==> config.mk <==
export PLATFORM = ihp-sg13g2
export DESIGN_NAME = host_interface_burst_flat
export DESIGN_NICKNAME = d
export VERILOG_FILES = /design/src/rtl/host_interface_burst_pkg.sv /design/src/rtl/host_interface_burst_if.sv /design/src/rtl/host_interface_burst_counter.sv /design/src/rtl/host_interface_burst.sv /design/src/flat_wrapper.sv
export SDC_FILE = /design/constraint.sdc
export NUM_CORES = 1
export LEC_CHECK = 0
export ABC_CLOCK_PERIOD_IN_PS = 1800
export BUFFER_PORTS_ARGS = -buffer_cell sg13g2_buf_1
export CORE_MARGIN = 30
export CORE_UTILIZATION = 53
export CTS_CLUSTER_DIAMETER = 50
export DETAILED_ROUTE_END_ITERATION = 8
export GPL_TIMING_DRIVEN = 0
export PLACE_DENSITY = 0.81
export REMOVE_ABC_BUFFERS = 1
export SETUP_SLACK_MARGIN = 0.15
export SYNTH_ARGS = -nofsm -noshare
export SYNTH_HDL_FRONTEND = slang
export SYNTH_HIERARCHICAL = 1
export SYNTH_SLANG_ARGS = --single-unit
==> constraint.sdc <==
create_clock -name if_clock -period 1.8 [get_ports if_clock]
set_input_delay 0 -clock if_clock [delete_from_list [all_inputs] [get_ports if_clock]]
set_output_delay 0 -clock if_clock [all_outputs]
set_load 0.005 [all_outputs]
==> src/rtl/host_interface_burst_pkg.sv <==
// Opcode encodings and control-bit positions shared by the burst host interface
// and its testbench.
package host_interface_pkg;

  localparam logic [3:0] IDLE      = 4'd0;
  localparam logic [3:0] SETEP     = 4'd1;
  localparam logic [3:0] SETREG    = 4'd2;
  localparam logic [3:0] SETRVAL   = 4'd3;
  localparam logic [3:0] RDDATA    = 4'd4;
  localparam logic [3:0] RESETRVAL = 4'd5;
  localparam logic [3:0] SETLEN    = 4'd6;

  localparam int CTL_RDWR = 1;

  typedef enum logic [2:0] {
    OP_IDLE,
    OP_SETEP,
    OP_SETREG,
    OP_SETRVAL,
    OP_RDDATA,
    OP_RESETRVAL,
    OP_SETLEN
  } op_e;

  // Every unassigned code collapses onto IDLE so the decoder never sees an illegal opcode.
  function automatic op_e decode_op(input logic [3:0] code);
    op_e op;
    case (code)
      SETEP:     op = OP_SETEP;
      SETREG:    op = OP_SETREG;
      SETRVAL:   op = OP_SETRVAL;
      RDDATA:    op = OP_RDDATA;
      RESETRVAL: op = OP_RESETRVAL;
      SETLEN:    op = OP_SETLEN;
      default:   op = OP_IDLE;
    endcase
    return op;
  endfunction

endpackage

==> src/rtl/host_interface_burst_if.sv <==
// Host-side GPIF pins plus the device-interface register bus of the burst host interface.
interface host_interface_burst_if #(
  parameter int DATA_WIDTH = 16,
  parameter int ADDR_WIDTH = 16
);

  logic [3:0]            state;
  logic [2:0]            ctl;
  logic [DATA_WIDTH-1:0] data_in;
  logic [DATA_WIDTH-1:0] data_out;
  logic                  data_oe;
  logic                  rdy;

  logic [ADDR_WIDTH-1:0] di_ep_addr;
  logic [ADDR_WIDTH-1:0] di_reg_addr;
  logic [DATA_WIDTH-1:0] di_reg_data_in;
  logic [DATA_WIDTH-1:0] di_reg_data_out;
  logic                  di_write;
  logic                  di_read;
  logic                  di_reset;
  logic                  di_rd_ready;
  logic                  di_wr_ready;

  // The master side is the host controller together with the device fabric.
  modport master (
    output state, ctl, data_in, di_reg_data_out, di_rd_ready, di_wr_ready,
    input  data_out, data_oe, rdy, di_ep_addr, di_reg_addr, di_reg_data_in,
    input  di_write, di_read, di_reset
  );

  modport slave (
    input  state, ctl, data_in, di_reg_data_out, di_rd_ready, di_wr_ready,
    output data_out, data_oe, rdy, di_ep_addr, di_reg_addr, di_reg_data_in,
    output di_write, di_read, di_reset
  );

endinterface

==> src/rtl/host_interface_burst_counter.sv <==
// Burst-length tracker: remaining beats plus an unlimited flag that is set by a zero length.
module hi_burst_counter #(
  parameter int LEN_WIDTH = 16
) (
  input  logic                 if_clock,
  input  logic                 reset,
  input  logic                 load,
  input  logic [LEN_WIDTH-1:0] load_value,
  input  logic                 dec,
  output logic                 done
);

  logic [LEN_WIDTH-1:0] remaining;
  logic                 unlimited;

  // Unlimited bursts never count down; a finished burst stays parked at zero.
  always_ff @(posedge if_clock or posedge reset) begin
    if (reset) begin
      remaining <= '0;
      unlimited <= 1'b1;
    end else if (load) begin
      remaining <= load_value;
      unlimited <= (load_value == '0);
    end else if (dec && !unlimited && (remaining != '0)) begin
      remaining <= remaining - LEN_WIDTH'(1);
    end
  end

  assign done = !unlimited && (remaining == '0);

endmodule

==> src/rtl/host_interface_burst.sv <==
// Decodes registered GPIF opcodes and strobes into device register accesses with
// programmable burst length and auto-incrementing register address.
module host_interface_burst
  import host_interface_pkg::*;
#(
  parameter int DATA_WIDTH = 16,
  parameter int ADDR_WIDTH = 16,
  parameter int LEN_WIDTH  = 16,
  parameter int AUTO_INC   = 1
) (
  input logic                  if_clock,
  input logic                  reset,
  host_interface_burst_if.slave bus
);

  logic [3:0]            state_q;
  logic [3:0]            state_qq;
  logic [2:0]            ctl_q;
  logic [DATA_WIDTH-1:0] data_q;
  logic                  entry_q;
  logic [ADDR_WIDTH-1:0] ep_addr_q;
  logic [ADDR_WIDTH-1:0] reg_addr_q;
  logic [DATA_WIDTH-1:0] wr_data_q;
  logic                  write_q;
  logic                  read_q;
  logic                  reset_q;

  op_e  op;
  logic change;
  logic strobe;
  logic done;
  logic beat;
  logic unused_ctl;

  logic write_next;
  logic read_next;
  logic reset_next;
  logic ep_load;
  logic reg_load;
  logic len_load;
  logic rdy_c;
  logic oe_c;

  assign op         = decode_op(state_q);
  assign change     = (state_q != state_qq);
  assign strobe     = ctl_q[CTL_RDWR];
  assign beat       = write_next || read_next;
  assign unused_ctl = ctl_q[0] ^ ctl_q[2];

  // The cycle in which a new opcode first appears only arms entry; it never acts on strobes.
  always_comb begin
    rdy_c      = 1'b0;
    oe_c       = 1'b0;
    write_next = 1'b0;
    read_next  = 1'b0;
    reset_next = 1'b0;
    ep_load    = 1'b0;
    reg_load   = 1'b0;
    len_load   = 1'b0;
    case (op)
      OP_SETEP: begin
        rdy_c   = 1'b1;
        ep_load = strobe && !change;
      end
      OP_SETREG: begin
        rdy_c    = 1'b1;
        reg_load = strobe && !change;
      end
      OP_SETLEN: begin
        rdy_c    = 1'b1;
        len_load = strobe && !change;
      end
      OP_SETRVAL: begin
        rdy_c      = bus.di_wr_ready && !done;
        write_next = strobe && !change && bus.di_wr_ready && !done;
      end
      OP_RDDATA: begin
        rdy_c     = bus.di_rd_ready && !done;
        oe_c      = !change;
        read_next = strobe && !change && bus.di_rd_ready && !done;
      end
      OP_RESETRVAL: begin
        rdy_c      = 1'b1;
        reset_next = entry_q && !change;
      end
      default: begin
        rdy_c = 1'b0;
      end
    endcase
  end

  // Address advances the cycle after a pulse so the device sees a stable address with it.
  always_ff @(posedge if_clock or posedge reset) begin
    if (reset) begin
      state_q    <= '0;
      state_qq   <= '0;
      ctl_q      <= '0;
      data_q     <= '0;
      entry_q    <= 1'b0;
      ep_addr_q  <= '0;
      reg_addr_q <= '0;
      wr_data_q  <= '0;
      write_q    <= 1'b0;
      read_q     <= 1'b0;
      reset_q    <= 1'b0;
    end else begin
      state_q  <= bus.state;
      state_qq <= state_q;
      ctl_q    <= bus.ctl;
      data_q   <= bus.data_in;
      entry_q  <= change;
      write_q  <= write_next;
      read_q   <= read_next;
      reset_q  <= reset_next;
      if (write_next) begin
        wr_data_q <= data_q;
      end
      if (ep_load) begin
        ep_addr_q <= data_q[ADDR_WIDTH-1:0];
      end
      if (reg_load) begin
        reg_addr_q <= data_q[ADDR_WIDTH-1:0];
      end else if ((AUTO_INC != 0) && (write_q || read_q)) begin
        reg_addr_q <= reg_addr_q + ADDR_WIDTH'(1);
      end
    end
  end

  hi_burst_counter #(
    .LEN_WIDTH (LEN_WIDTH)
  ) u_counter (
    .if_clock   (if_clock),
    .reset      (reset),
    .load       (len_load),
    .load_value (data_q[LEN_WIDTH-1:0]),
    .dec        (beat),
    .done       (done)
  );

  assign bus.data_out       = bus.di_reg_data_out;
  assign bus.data_oe        = oe_c;
  assign bus.rdy            = rdy_c;
  assign bus.di_ep_addr     = ep_addr_q;
  assign bus.di_reg_addr    = reg_addr_q;
  assign bus.di_reg_data_in = wr_data_q;
  assign bus.di_write       = write_q;
  assign bus.di_read        = read_q;
  assign bus.di_reset       = reset_q;

endmodule

==> src/flat_wrapper.sv <==
// flat-port wrapper written by rule: the top's interface ports become plain ports
module host_interface_burst_flat import host_interface_pkg::*;
#(
  parameter int DATA_WIDTH = 16,
  parameter int ADDR_WIDTH = 16,
  parameter int LEN_WIDTH  = 16,
  parameter int AUTO_INC   = 1
)
  (if_clock, reset, bus_state, bus_ctl, bus_data_in, bus_di_reg_data_out, bus_di_rd_ready, bus_di_wr_ready, bus_data_out, bus_data_oe, bus_rdy, bus_di_ep_addr, bus_di_reg_addr, bus_di_reg_data_in, bus_di_write, bus_di_read, bus_di_reset);
  host_interface_burst_if #(.DATA_WIDTH(DATA_WIDTH), .ADDR_WIDTH(ADDR_WIDTH)) bus_i ();
  input logic if_clock;
  input logic reset;
  input wire logic [$bits(bus_i.state)-1:0] bus_state;
  input wire logic [$bits(bus_i.ctl)-1:0] bus_ctl;
  input wire logic [$bits(bus_i.data_in)-1:0] bus_data_in;
  input wire logic [$bits(bus_i.di_reg_data_out)-1:0] bus_di_reg_data_out;
  input wire logic [$bits(bus_i.di_rd_ready)-1:0] bus_di_rd_ready;
  input wire logic [$bits(bus_i.di_wr_ready)-1:0] bus_di_wr_ready;
  output wire logic [$bits(bus_i.data_out)-1:0] bus_data_out;
  output wire logic [$bits(bus_i.data_oe)-1:0] bus_data_oe;
  output wire logic [$bits(bus_i.rdy)-1:0] bus_rdy;
  output wire logic [$bits(bus_i.di_ep_addr)-1:0] bus_di_ep_addr;
  output wire logic [$bits(bus_i.di_reg_addr)-1:0] bus_di_reg_addr;
  output wire logic [$bits(bus_i.di_reg_data_in)-1:0] bus_di_reg_data_in;
  output wire logic [$bits(bus_i.di_write)-1:0] bus_di_write;
  output wire logic [$bits(bus_i.di_read)-1:0] bus_di_read;
  output wire logic [$bits(bus_i.di_reset)-1:0] bus_di_reset;
  assign bus_i.state = bus_state;
  assign bus_i.ctl = bus_ctl;
  assign bus_i.data_in = bus_data_in;
  assign bus_i.di_reg_data_out = bus_di_reg_data_out;
  assign bus_i.di_rd_ready = bus_di_rd_ready;
  assign bus_i.di_wr_ready = bus_di_wr_ready;
  assign bus_data_out = bus_i.data_out;
  assign bus_data_oe = bus_i.data_oe;
  assign bus_rdy = bus_i.rdy;
  assign bus_di_ep_addr = bus_i.di_ep_addr;
  assign bus_di_reg_addr = bus_i.di_reg_addr;
  assign bus_di_reg_data_in = bus_i.di_reg_data_in;
  assign bus_di_write = bus_i.di_write;
  assign bus_di_read = bus_i.di_read;
  assign bus_di_reset = bus_i.di_reset;
  host_interface_burst #(.DATA_WIDTH(DATA_WIDTH), .ADDR_WIDTH(ADDR_WIDTH), .LEN_WIDTH(LEN_WIDTH), .AUTO_INC(AUTO_INC)) u_core (.if_clock(if_clock), .reset(reset), .bus(bus_i));
endmodule
Word-level counts from Yosys, hierarchy flattened
Cells that the tools add are included.
{ "totals": {"mem_bits_rw": 0, "inputBits": 43, "n_memories": 0, "romBits": 0, "word_cells": 63, "out_inout_bits": 69, "reg_bits": 95, "latch_bits": 0} }
{ "classes": {"shifts": 0, "n_div": 0, "bitwise_logic": 0, "n_eq_ne": 13, "multipliers": 0, "magnitude_cmp": 0, "reduce_logical": 22, "n_mux": 13, "n_addsub": 2} }
{ "op_table": {"columns": ["op", "n"], "rows": [
  ["$mux 16", 4],
  ["$logic_not 16->1", 2],
  ["$pmux 3 s6", 1],
  ["$add 16x1->16 const B", 1],
  ["$reduce_bool 16->1", 1],
  ["$sub 16x1->16 const B", 1],
  ["$eq 4x3->1 const B", 3],
  ["$logic_and 1x1->1", 11],
  ["$eq 3x3->1 const B", 3],
  ["$eq 4x2->1 const B", 2],
  ["$mux 1", 7],
  ["$eq 3x2->1 const B", 2],
  ["$eq 4x1->1 const B", 1],
  ["$ne 4x4->1", 1],
  ["$reduce_bool 2->1", 2],
  ["$reduce_or 4->1", 1],
  ["$eq 3x1->1 const B", 1],
  ["$logic_not 1->1", 3],
  ["$pmux 1 s3", 1],
  ["$logic_or 1x1->1", 2]
]} }

Depth between registers and ports, before layout
Gate-level depths: netlist (run 1).
{ "depth": {"depth_word": 11, "mapped_depth": 9, "depth_no_buf": 9} }

By module
The synthesis (run 1) kept the hierarchy.
{ "by_module_without_submodules": {"columns": ["module", "cells_per_inst", "area_per_inst_um2", "seq_area_each_um2", "n_inst"], "rows": [
  ["host_interface_burst", 216, 5572.0, 3772.1, 1],
  ["hi_burst_counter", 129, 2010.0, 832.8, 1]
]} }

Worst setup path before layout (run 1)
OpenSTA, ideal clock, no wires.
{ "synth_path": {"kind": "register to register", "startpoint": "register u_core.state_q[3]", "endpoint": "register u_core.u_counter.remaining[11]", "arrival_ps": 1475, "period_less_slack_ps": 1597, "required_ps": 1678, "n_path_buf": 0, "path_stages_with_launch": 10, "setup_time_ps": 122, "slack_ps": 203, "path_cell_list": "dfrbpq_1 -> xnor2_1 -> nand4_1 -> nor2_1 -> nand2_1 -> nor2_1 -> nand2_1 -> nor4_2 -> mux2_2 -> mux2_1"} }
{ "synth_via": {"elab_chain_cells": 10, "word_cells_on_any_way": 25, "cone_classes": "eq/ne (10); mux (5); reduce/logical (10)"} }
{ "synth_rtl": {"columns": ["element", "line", "source"], "rows": [
  ["start: declaration", "host_interface_burst.sv:16", "logic [3:0] state_q;"],
  ["start signal: assignment", "host_interface_burst.sv:107", "state_q <= bus.state;"],
  ["$ne 4x4->1 *", "host_interface_burst.sv:45", "assign change = (state_q != state_qq);"],
  ["net u_core.change", "host_interface_burst.sv:29", "logic change;"],
  ["$logic_not 1->1 *", "host_interface_burst.sv:75, host_interface_burst.sv:80", null],
  ["$logic_and 1x1->1 *", "host_interface_burst.sv:75, host_interface_burst.sv:80", null],
  ["$logic_and 1x1->1 (on tied branches) (2 in series)", "host_interface_burst.sv:75, host_interface_burst.sv:80", null],
  ["$mux 1", "host_interface_burst.sv:60", "case (op)"],
  ["$logic_or 1x1->1 *", "host_interface_burst.sv:47", "assign beat = write_next || read_next;"],
  ["net u_core.beat", "host_interface_burst.sv:32", "logic beat;"],
  ["$logic_and 1x1->1 * (2 in series)", "host_interface_burst_counter.sv:24", "end else if (dec && !unlimited && (remaining != '0)) begin"],
  ["$reduce_bool 2->1 (no line) *", null, null],
  ["end signal: assignment", "host_interface_burst_counter.sv:22", "remaining <= load_value;"],
  ["end signal: assignment", "host_interface_burst_counter.sv:25", "remaining <= remaining - LEN_WIDTH'(1);"],
  ["end: declaration", "host_interface_burst_counter.sv:13", "logic [LEN_WIDTH-1:0] remaining;"]
]} }
Mark *: on every way through the listed nets, which the timed path passes. The rest lies on a longest branch.
A chain may end at the register's enable or synchronous reset.

Worst setup path in the final report (run 1)
{ "layout_path": {"startpoint": "register u_core.u_counter.remaining[11]", "endpoint": "register u_core.u_counter.remaining[12]"} }
{ "layout_via": {"elab_chain_cells": 9, "word_cells_on_any_way": 15, "cone_classes": "add/sub (1); mux (4); reduce/logical (10)"} }
{ "layout_rtl": {"columns": ["element", "line", "source"], "rows": [
  ["$logic_not 16->1 *", "host_interface_burst_counter.sv:29", "assign done = !unlimited && (remaining == '0);"],
  ["$logic_and 1x1->1 *", "host_interface_burst_counter.sv:29", null],
  ["net u_core.done", "host_interface_burst.sv:31", "logic done;"],
  ["$logic_not 1->1 *", "host_interface_burst.sv:75, host_interface_burst.sv:80", null],
  ["$logic_and 1x1->1 (on tied branches)", "host_interface_burst.sv:75, host_interface_burst.sv:80", null],
  ["$mux 1", "host_interface_burst.sv:60", null],
  ["$logic_or 1x1->1 *", "host_interface_burst.sv:47", null],
  ["net u_core.beat", "host_interface_burst.sv:32", null],
  ["$logic_and 1x1->1 * (2 in series)", "host_interface_burst_counter.sv:24", null],
  ["$reduce_bool 2->1 (no line) *", null, null]
]} }
Mark *: on every way through the listed nets, which the timed path passes. The rest lies on a longest branch. The select of a mux whose other input is x is not followed.

==> impl_metrics.env, run 1 <==
export IMPL_status="complete, but fails checks"
export IMPL_violations="fanout limit"
export IMPL_end_kind="register"
export IMPL_ys_warn_count=5
export IMPL_ys_seq_area_frac=0.607
export IMPL_vias=3285
export IMPL_grt_overflow=0
export IMPL_crit_path_max_incr_delay_ps=230
export IMPL_taps=0
export IMPL_fmax_ghz=0.623
export IMPL_die_area_sq_mm=0.0323
export IMPL_power_density_mw_per_mm2=485
export IMPL_worst_pin_slew_ps=319
export IMPL_grt_pass1_wl_mm=24.8
export IMPL_drv_fanout=1
export IMPL_areaGrowthSynthToFinish_pct=21.1
export IMPL_die_h_um=180
export IMPL_htreeDepth=4
export IMPL_hold_viol=0
export IMPL_first_pass_iters=4
export IMPL_path_buf_inv=3
export IMPL_critPathLaunchType="register"
export IMPL_drv_slew=0
export IMPL_grt_util_metal3=0.110
export IMPL_drt_initial_drc_count=247
export IMPL_hpwl_mm=12.1
export IMPL_critPathTopFamily="simple AND/OR/NAND/NOR gates"
export IMPL_finalSetupViolCount=0
export IMPL_globalRoute_busiestLayer="Metal2"
export IMPL_fin_setup_tns_ps=0
export IMPL_grt_pass1_vias=3323
export IMPL_viasPerCell=6.70
export IMPL_use_metal4=0
export IMPL_grt_max_degree=17
export IMPL_ant_nets=0
export IMPL_fin_crit_sh=0.892
export IMPL_drcViolationCount=0
export IMPL_numCtsBuffers=17
export IMPL_avgSynthCellArea_sq_um=22.0
export IMPL_syn_area_sq_mm=0.00758
export IMPL_routabilityCongestion=0.535
export IMPL_final_core_util=0.658
export IMPL_clock_sinks=94
export IMPL_portBuffers=77
export IMPL_p_leak_uw=0.365
export IMPL_irDropWorstVdd_uv=7710
export IMPL_netlist_instances=345
export IMPL_pre_cts_slack_ps=-373
export IMPL_wirelength_mm=16.7
export IMPL_synth_cell_types=33
export IMPL_maxCapViolCount=0
export IMPL_period_needed_ps=1610
export IMPL_hp_class="in2out"
export IMPL_final_layout_size_suffix_gt1_frac=0.106
export IMPL_antenna_found_initial=0
export IMPL_max_slew_margin=0.873
export IMPL_ys_seq_elements=94
export IMPL_required_ps=2000
export IMPL_crit_arrival_ps=1810
export IMPL_cts_tree="built"
export IMPL_fillers=616
export IMPL_grt_usage=0.0699
export IMPL_crit_top_cell="nor4_2"
export IMPL_rsz0062_at_grt="yes"
export IMPL_cts_max_path_buffers=2
export IMPL_root_buffer="buf_4"
export IMPL_metal2_usage=0.177
export IMPL_worstPathMaxFanout=6
export IMPL_skew_ps=11.7
export IMPL_path_cells="nor4_2 -> nand3_1 -> nor4_2 -> buf_2 -> a21o_1 -> nor2_2 -> and2_2 -> nand4_1 -> buf_4 -> buf_1 -> o21ai_1 -> a22oi_1"
export IMPL_fin_nets=533
export IMPL_wire_per_inst_um=34.1
export IMPL_start_util=0.544
export IMPL_fp_coreArea_sq_mm=0.0139
export IMPL_clk_latency_ps=340
export IMPL_critPathKind="reg2reg"
export IMPL_die_width_um=180
export IMPL_clkTransAtPathRegs_ps=30
export IMPL_rows=31
export IMPL_hold_ws_ps=0.0548
export IMPL_final_setup_worst_slack_ps=194
export IMPL_io_pins=112
export IMPL_cp_slowest_cell="dfrbpq_1"
export IMPL_diodes=0
layer usage:
layer   up-vias  routed length (um)
Metal1     1592                   -
Metal2     1577                8570
Metal3      116                7360
Metal4        0                 795
Metal5        -                   0
final cells by class:
class                      count  area [sq um]  area share
clock inverter                 2          10.9     0.00119
timing repair buffer         152          1380       0.151
inverter                      10          54.4     0.00593
clock buffer                  17           392      0.0427
sequential                    94          4610       0.502
multi-input combinational    215          2730       0.297
synthesized netlist by cell type, drive strengths merged:
master | n | area, sq um
nand3b | 3 | 38.1
xnor2 | 14 | 203
nor2 | 12 | 87.1
buf | 26 | 229
or2 | 3 | 29.0
nand2 | 15 | 109
or3 | 3 | 38.1
nor3 | 9 | 103
nor4 | 11 | 163
or4 | 7 | 103
and2 | 3 | 27.2
nand4 | 12 | 131
inv | 10 | 54.4
xor2 | 5 | 72.6
a21oi | 10 | 90.7
a22oi | 9 | 97.6
nand2b | 2 | 18.1
a221oi | 1 | 14.5
nor2b | 11 | 99.8
dfrbpq | 94 | 4600
nand3 | 15 | 136
and4 | 4 | 58.1
mux2 | 51 | 927
and3 | 2 | 25.4
o21ai | 12 | 109
a21o | 1 | 12.7
state kept, by name, summed over array words and instances (netlist names):
name	count
u_core/bus.di_write	1
u_core/u_counter/remaining	16
u_core/bus.di_reg_addr	16
u_core/bus.di_read	1
u_core/state_q	4
u_core/bus.di_ep_addr	16
u_core/bus.di_reg_data_in	16
u_core/u_counter/unlimited	1
u_core/state_qq	4
u_core/data_q	16
u_core/entry_q	1
u_core/bus.di_reset	1
u_core/ctl_q	1
repair_timing:
action                                  CTS  global route
hold endpoints to repair                 24             0
pin swaps                                 7            12
hold buffers                             23             0
endpoints found under the setup margin   54            35
setup buffers                             9            14
gates resized for setup                  17            13
worst reg2reg max path, stage delays in order (launching register included):
cell	delay (ps)
dfrbpq_1	230
nor4_2	210
nand3_1	140
nor4_2	140
buf_2	130
a21o_1	100
nor2_2	60
and2_2	110
nand4_1	50
buf_4	110
buf_1	70
o21ai_1	60
a22oi_1	80
cells by family after synthesis:
logic type      share of synthesized area
compound gates                     0.0428
xor+xnor                           0.0364
buf+inv                            0.0373
flops                               0.607
mux                                 0.122
simple gates                        0.154
stage by stage:
stage	total power [uW]	area, sq um	instances
3_5_place_dp	3260	8120	425
5_1_grt	4570	9180	490
3_3_place_gp	3250	7910	396
2_1_floorplan	3160	7350	319
4_1_cts	4460	9040	476
6_report	4460	9180	490
worst paths after layout:
kind | end | depth (start not counted) | slack, ps | start
max | u_core/u_counter/remaining[12]$_DFFE_PP0P_ | 12 | 190 | u_core/u_counter/remaining[11]$_DFFE_PP0P_
min | bus_data_out[0] | 0 | 0.05 | bus_di_reg_data_out[0]
min reg2reg | u_core/state_qq[3]$_DFF_PP0_ | 0 | 260 | u_core/state_q[3]$_DFF_PP0_
max in group asynchronous | u_core/bus.di_reg_addr[13]$_DFFE_PP0P_ | 6 | 730 | reset
max reg2reg | u_core/u_counter/remaining[12]$_DFFE_PP0P_ | 12 | 190 | u_core/u_counter/remaining[11]$_DFFE_PP0P_
min in group asynchronous | u_core/u_counter/remaining[8]$_DFFE_PP0P_ | 3 | 320 | reset
power breakdown:
| part | total, uW | switching, uW | internal [uW] |
|---|---|---|---|
| Sequential | 3030 | 79.3 | 2950 |
| Combinational | 259 | 121 | 138 |
| Clock | 1170 | 501 | 673 |
| Total | 4460 | 701 | 3760 |
placed cells by master (no fill, tap or decap), drive strengths merged:
cell | synthesis | final
xor2 | 5 | 5
a21o | 1 | 1
nor2b | 11 | 11
dlygate4sd3 | 0 | 23
and2 | 3 | 3
nand2b | 2 | 2
nor4 | 11 | 11
nand3 | 15 | 15
or4 | 7 | 7
and3 | 2 | 2
xnor2 | 14 | 14
nor2 | 12 | 12
a22oi | 9 | 9
a21oi | 10 | 10
nand2 | 15 | 15
a221oi | 1 | 1
dfrbpq | 94 | 94
buf | 26 | 146
nand4 | 12 | 12
or3 | 3 | 3
or2 | 3 | 3
nand3b | 3 | 3
nor3 | 9 | 9
mux2 | 51 | 51
o21ai | 12 | 12
inv | 10 | 12
and4 | 4 | 4
Power figures use the tool's default switching activity.
==> run 2: changes to the inputs <==
--- a/config.mk
+++ b/config.mk
@@ -7,12 +7,15 @@
 export LEC_CHECK = 0
 export ABC_CLOCK_PERIOD_IN_PS = 1800
 export BUFFER_PORTS_ARGS = -buffer_cell sg13g2_buf_1
+export CELL_PAD_IN_SITES_DETAIL_PLACEMENT = 1
+export CELL_PAD_IN_SITES_GLOBAL_PLACEMENT = 1
 export CORE_MARGIN = 30
-export CORE_UTILIZATION = 53
+export CORE_UTILIZATION = 44
 export CTS_CLUSTER_DIAMETER = 50
 export DETAILED_ROUTE_END_ITERATION = 8
 export GPL_TIMING_DRIVEN = 0
-export PLACE_DENSITY = 0.81
+export PLACE_DENSITY_LB_ADDON = 0.1
+export RECOVER_POWER = 100
 export REMOVE_ABC_BUFFERS = 1
 export SETUP_SLACK_MARGIN = 0.15
 export SYNTH_ARGS = -nofsm -noshare
==> run 2 against run 1 <==
  * Power barely moved
  * Non-clock buffer count grew 13
  * Via count shrank 3.2%
  * Sequential share of layout area down 0.78 points
  * The flow still finishes with violations (fanout limit)
  * Combinational power is 2% lower
  * Critical endpoint is now u_core/u_counter/remaining[11]$_DFFE_PP0P_
  * Clock power about the same
  * Die area increased by 13%
  * Wire length up 4.4%
==> impl_metrics.env, run 2 (synthesis results as in run 1) <==
export IMPL_status="complete, but fails checks"
export IMPL_violations="fanout limit"
export IMPL_fmax_ghz=0.608
export IMPL_end_kind="register"
export IMPL_final_cell_mix="124 x buf_1, 91 x dfrbpq_1, 50 x mux2_1"
export IMPL_rsz0062_at_grt="yes"
export IMPL_ant_nets=0
export IMPL_fp_coreArea_sq_mm=0.0168
export IMPL_multiInputGateArea_sq_mm=0.00276
export IMPL_finalSetupViolCount=0
export IMPL_max_slew_margin=0.840
export IMPL_p_int_uw=3760
export IMPL_swShare=0.158
export IMPL_crit_arrival_ps=1860
export IMPL_portBuffers=77
export IMPL_worst_pin_slew_ps=402
export IMPL_antenna_found_initial=0
export IMPL_areaGrowthSynthToFinish_pct=22.9
export IMPL_grt_usage=0.0640
export IMPL_drt_initial_drc_count=126
export IMPL_htreeDepth=4
export IMPL_hold_ws_ps=0.0548
export IMPL_grt_pass1_wl_mm=25.8
export IMPL_grt_overflow=0
export IMPL_fin_setup_tns_ps=0
export IMPL_root_buffer="buf_4"
export IMPL_cts_tree="built"
export IMPL_clk_latency_ps=340
export IMPL_diodes=0
export IMPL_taps=0
export IMPL_maxCapViolCount=0
export IMPL_clock_sinks=94
export IMPL_drcViolationCount=0
export IMPL_required_ps=2020
export IMPL_wire_per_inst_um=34.7
export IMPL_critPathLaunchType="register"
export IMPL_power_switching_uw=706
export IMPL_start_util=0.452
export IMPL_fin_crit_sh=0.913
export IMPL_fin_total_pwr_uw=4460
export IMPL_fillers=1021
export IMPL_critPathKind="reg2reg"
export IMPL_grt_pass1_vias=3434
export IMPL_period_needed_ps=1640
export IMPL_first_pass_iters=4
export IMPL_viasPerCell=6.32
export IMPL_die_area_sq_mm=0.0366
export IMPL_numCtsBuffers=17
export IMPL_cts_max_path_buffers=2
export IMPL_wirelength_mm=17.5
export IMPL_rows=34
export IMPL_fin_cells=503
export IMPL_seqPwrFrac=0.678
export IMPL_comb_power_share=0.057
export IMPL_routabilityCongestion=0.526
export IMPL_vias=3181
export IMPL_p_leak_uw=0.486
export IMPL_skew_ps=5.48
export IMPL_final_common_cell="buf_1"
export IMPL_seq_area_sq_mm=0.00461
export IMPL_die_width_um=191
export IMPL_die_h_um=191
export IMPL_fin_nets=546
export IMPL_drv_slew=0
export IMPL_hp_class="in2out"
export IMPL_clkTransAtPathRegs_ps=40
export IMPL_io_pins=112
export IMPL_p_clk_frac=0.265
export IMPL_irDropWorstVdd_uv=4040
export IMPL_final_layout_size_suffix_gt1_frac=0.119
export IMPL_grt_max_degree=17
export IMPL_hold_viol=0
export IMPL_power_density_mw_per_mm2=479
export IMPL_worstPathMaxFanout=6
export IMPL_post_place_cells=425
export IMPL_hpwl_mm=12.9
export IMPL_drv_fanout=1
## run 2: layer usage
| metal | global-route usage | wire length (um) | part of all wire | vias up |
|---|---|---|---|---|
| Metal3 | 0.0999 | 7480 | 0.43 | 42 |
| Metal2 | 0.162 | 9840 | 0.56 | 1517 |
| Metal5 | 0 | 12 | 0.00069 | - |
| Metal1 | - | - | - | 1617 |
| Metal4 | 0 | 137 | 0.0078 | 5 |
## run 2: area by class of cell
cell class,instances,share of cell area
flip-flops and latches,94,0.495
inverters,10,0.00584
clock inverters,2,0.00117
multi-input cells,215,0.296
clock buffers,17,0.0420
repair buffers,165,0.161
## run 2: worst max-delay path: stages, from the launching register on
cell and delay, ps:
dfrbpq_1 250, xnor2_1 140, nand4_1 150, buf_2 120, nor2_2 80, nand2_2 70, nor2_2 100, nand2_2 90
nor4_2 190, mux2_2 220, mux2_1 110
## run 2: power groups by stage
| stage | clock network, uW | logic, uW | registers [uW] |
|---|---|---|---|
| floorplan | 0 | 124 | 3030 |
| global placement | 0 | 202 | 3060 |
| detailed placement | 0 | 217 | 3050 |
| CTS | 1210 | 255 | 3030 |
| global route | 1280 | 287 | 3040 |
| finish | 1180 | 255 | 3030 |
## run 2: final timing paths
kind	start	to	slack [ps]	depth (start not counted)
worst min register to register	u_core/state_q[3]$_DFF_PP0_	u_core/state_qq[3]$_DFF_PP0_	260	0
worst max-delay path	u_core/state_q[1]$_DFF_PP0_	u_core/u_counter/remaining[11]$_DFFE_PP0P_	160	10
worst min-delay path	bus_di_reg_data_out[0]	bus_data_out[0]	0.05	0
max in group asynchronous	reset	u_core/state_q[2]$_DFF_PP0_	490	7
worst max register to register	u_core/state_q[1]$_DFF_PP0_	u_core/u_counter/remaining[11]$_DFFE_PP0P_	160	10
min in group asynchronous	reset	u_core/u_counter/remaining[14]$_DFFE_PP0P_	300	3
## run 2: per-stage QoR
stage          area (sq um)   util  setup WS (ps)
3_3_place_gp           7910  0.472           -471
6_report               9320  0.556            156
4_1_cts                9090  0.542            152
3_5_place_dp           8120  0.484           -345
5_1_grt                9320  0.556           19.8
2_1_floorplan          7350      -           62.5
## run 2: what timing repair did
action                                 4_1_cts  5_1_grt
pin swaps                                    9       18
setup buffers                               13       23
resized for setup                           22       17
endpoints found under the hold margin       24        0
hold buffers                                23        0
setup endpoints to repair                   60       48
==> run 3: changes to the inputs <==
--- a/config.mk
+++ b/config.mk
@@ -14,10 +14,10 @@
 export CTS_CLUSTER_DIAMETER = 50
 export DETAILED_ROUTE_END_ITERATION = 8
 export GPL_TIMING_DRIVEN = 0
-export PLACE_DENSITY_LB_ADDON = 0.1
+export PLACE_DENSITY_LB_ADDON = 0.3
 export RECOVER_POWER = 100
 export REMOVE_ABC_BUFFERS = 1
-export SETUP_SLACK_MARGIN = 0.15
+export SETUP_SLACK_MARGIN = 0.2
 export SYNTH_ARGS = -nofsm -noshare
 export SYNTH_HDL_FRONTEND = slang
 export SYNTH_HIERARCHICAL = 1
==> run 3 against run 2 <==
  * Setup slack worse by 40 ps
  * Count of clock-buffer cells in the layout stayed put
  * Clock skew is 1.2 ps lower
  * Clock power hardly changed
  * Sequential power hardly changed
  * Highest routed layer is now Metal4
  * Sequential share of layout area is 0.59 points lower
  * Cell count is 2.0% higher
  * Final area is 1.4% higher
  * The flow still finishes with violations (fanout limit)
  * Non-clock buffer count is 10 higher
==> impl_metrics.env, run 3 (synthesis results as in run 1) <==
export IMPL_fillers=1050
export IMPL_viasPerCell=6.39
export IMPL_grt_pass1_vias=3473
export IMPL_path_cells="buf_8 -> xnor2_1 -> nand4_1 -> buf_2 -> nor2_2 -> nand2_2 -> nor2_2 -> and2_1 -> buf_1 -> nand4_1 -> nor4_1 -> nand2b_1"
export IMPL_finalSetupViolCount=0
export IMPL_fin_crit_sh=0.935
export IMPL_cts_tree="built"
export IMPL_areaGrowthSynthToFinish_pct=24.7
export IMPL_final_common_cell="buf_1"
export IMPL_routabilityCongestion=0.549
export IMPL_clkTransAtPathRegs_ps=40
export IMPL_die_h_um=191
export IMPL_status="complete, but fails checks"
export IMPL_first_pass_iters=4
export IMPL_worstPathMaxFanout=4
export IMPL_irDropWorstVdd_uv=4790
export IMPL_post_place_cells=425
export IMPL_wire_per_inst_um=34.9
export IMPL_grt_overflow=0
export IMPL_die_width_um=191
export IMPL_reg2reg_from="u_core/state_q[2]$_DFF_PP0_"
export IMPL_drv_fanout=1
export IMPL_drcViolationCount=0
export IMPL_rsz0062_at_grt="yes"
export IMPL_vias=3279
export IMPL_hpwl_mm=12.7
export IMPL_crit_path_max_incr_delay_ps=200
export IMPL_critPathLaunch="u_core/state_q[2]$_DFF_PP0_"
export IMPL_max_slew_margin=0.882
export IMPL_fin_setup_tns_ps=0
export IMPL_diodes=0
export IMPL_portBuffers=77
export IMPL_placed_area_sq_mm=0.00812
export IMPL_wirelength_mm=17.9
export IMPL_design_area_sq_mm=0.00946
export IMPL_final_cell_mix="138 x buf_1, 85 x dfrbpq_1, 50 x mux2_1"
export IMPL_hold_viol=0
export IMPL_critPathTopFamily="simple AND/OR/NAND/NOR gates"
export IMPL_ant_nets=0
export IMPL_drv_slew=0
export IMPL_maxCapViolCount=0
export IMPL_io_pins=112
export IMPL_final_layout_size_suffix_gt1_frac=0.111
export IMPL_numCtsBuffers=17
export IMPL_cp_slowest_cell="dfrbpq_2"
export IMPL_grt_pass1_wl_mm=25.7
export IMPL_power_density_mw_per_mm2=474
export IMPL_path_buf_inv=3
export IMPL_rows=34
export IMPL_drt_initial_drc_count=154
export IMPL_fp_coreArea_sq_mm=0.0168
export IMPL_clk_latency_ps=340
export IMPL_violations="fanout limit"
export IMPL_taps=0
export IMPL_critPathKind="reg2reg"
export IMPL_hp_class="in2out"
export IMPL_critPathLaunchType="register"
export IMPL_antenna_found_initial=0
export IMPL_start_util=0.452
export IMPL_clock_sinks=94
export IMPL_required_ps=2020
export IMPL_skew_ps=4.33
export IMPL_root_buffer="buf_4"
export IMPL_htreeDepth=4
export IMPL_grt_usage=0.0637
export IMPL_grt_max_degree=17
export IMPL_cts_max_path_buffers=2
export IMPL_end_kind="register"
export IMPL_min_delay_start="bus_di_reg_data_out[0]"
export IMPL_worst_pin_slew_ps=296
export IMPL_crit_arrival_ps=1910
export IMPL_die_area_sq_mm=0.0366
export IMPL_p_leak_uw=0.469
export IMPL_fmax_ghz=0.594
export IMPL_fin_nets=556
export IMPL_fin_total_pwr_uw=4480
export IMPL_fin_cells=513
export IMPL_period_needed_ps=1680
[run 3: cell count changes in the layout (fill, tap and decap cells not counted), moves of 2 or more]
cell / previous run / this run
buf_2: 12 / 6
dfrbpq_1: 91 / 85
dfrbpq_2: 3 / 9
buf_1: 124 / 138
buf_16: 0 / 2
[run 3: per-layer routing]
layer,vias up,wire length [um],GRT usage
Metal3,52,7850,0.103
Metal2,1591,9590,0.156
Metal4,0,456,0.000975
Metal1,1636,-,-
Metal5,-,0,0
[run 3: what timing repair did]
item                       in CTS  in global routing
hold buffers                   23                  0
gates resized for setup        35                 22
setup buffers                  22                 24
pin swaps                      13                 25
hold endpoints to repair       24                  0
setup endpoints to repair      57                 50
[run 3: worst paths after layout]
| path | endpoint | slack, ps | cells past startpoint |
|---|---|---|---|
| worst max-delay path | u_core/u_counter/remaining[9]$_DFFE_PP0P_ | 120 | 12 |
| worst max register to register | u_core/u_counter/remaining[9]$_DFFE_PP0P_ | 120 | 12 |
| worst min register to register | u_core/state_qq[0]$_DFF_PP0_ | 240 | 0 |
| worst min-delay path | bus_data_out[0] | 0.05 | 0 |
| min in group asynchronous | u_core/u_counter/remaining[8]$_DFFE_PP0P_ | 290 | 3 |
| max in group asynchronous | u_core/bus.di_reg_data_in[15]$_DFFE_PP0P_ | 820 | 6 |
[run 3: where the power goes]
part	total (uW)	switching (uW)	internal (uW)
Sequential	3030	78.6	2950
Combinational	264	124	140
Clock	1190	519	674
[run 3: cell type report]
type | instances | area (sq um) | share of cell area
flip-flops and latches | 94 | 4620 | 0.489
inverters | 10 | 54.4 | 0.00576
clock inverters | 2 | 10.9 | 0.00115
clock buffers | 17 | 392 | 0.0414
repair buffers | 175 | 1650 | 0.174
multi-input cells | 215 | 2730 | 0.289
[run 3: per-stage QoR]
| step | hold slack (ps) | utilization | setup WS (ps) |
|---|---|---|---|
| after floorplan | 0 | - | 62.5 |
| after global placement | 0.157 | 0.472 | -380 |
| after detailed placement | 0.157 | 0.484 | -514 |
| after CTS | 0.157 | 0.549 | 189 |
| after global routing | 0.190 | 0.564 | 0.686 |
| final | 0.0548 | 0.564 | 116 |
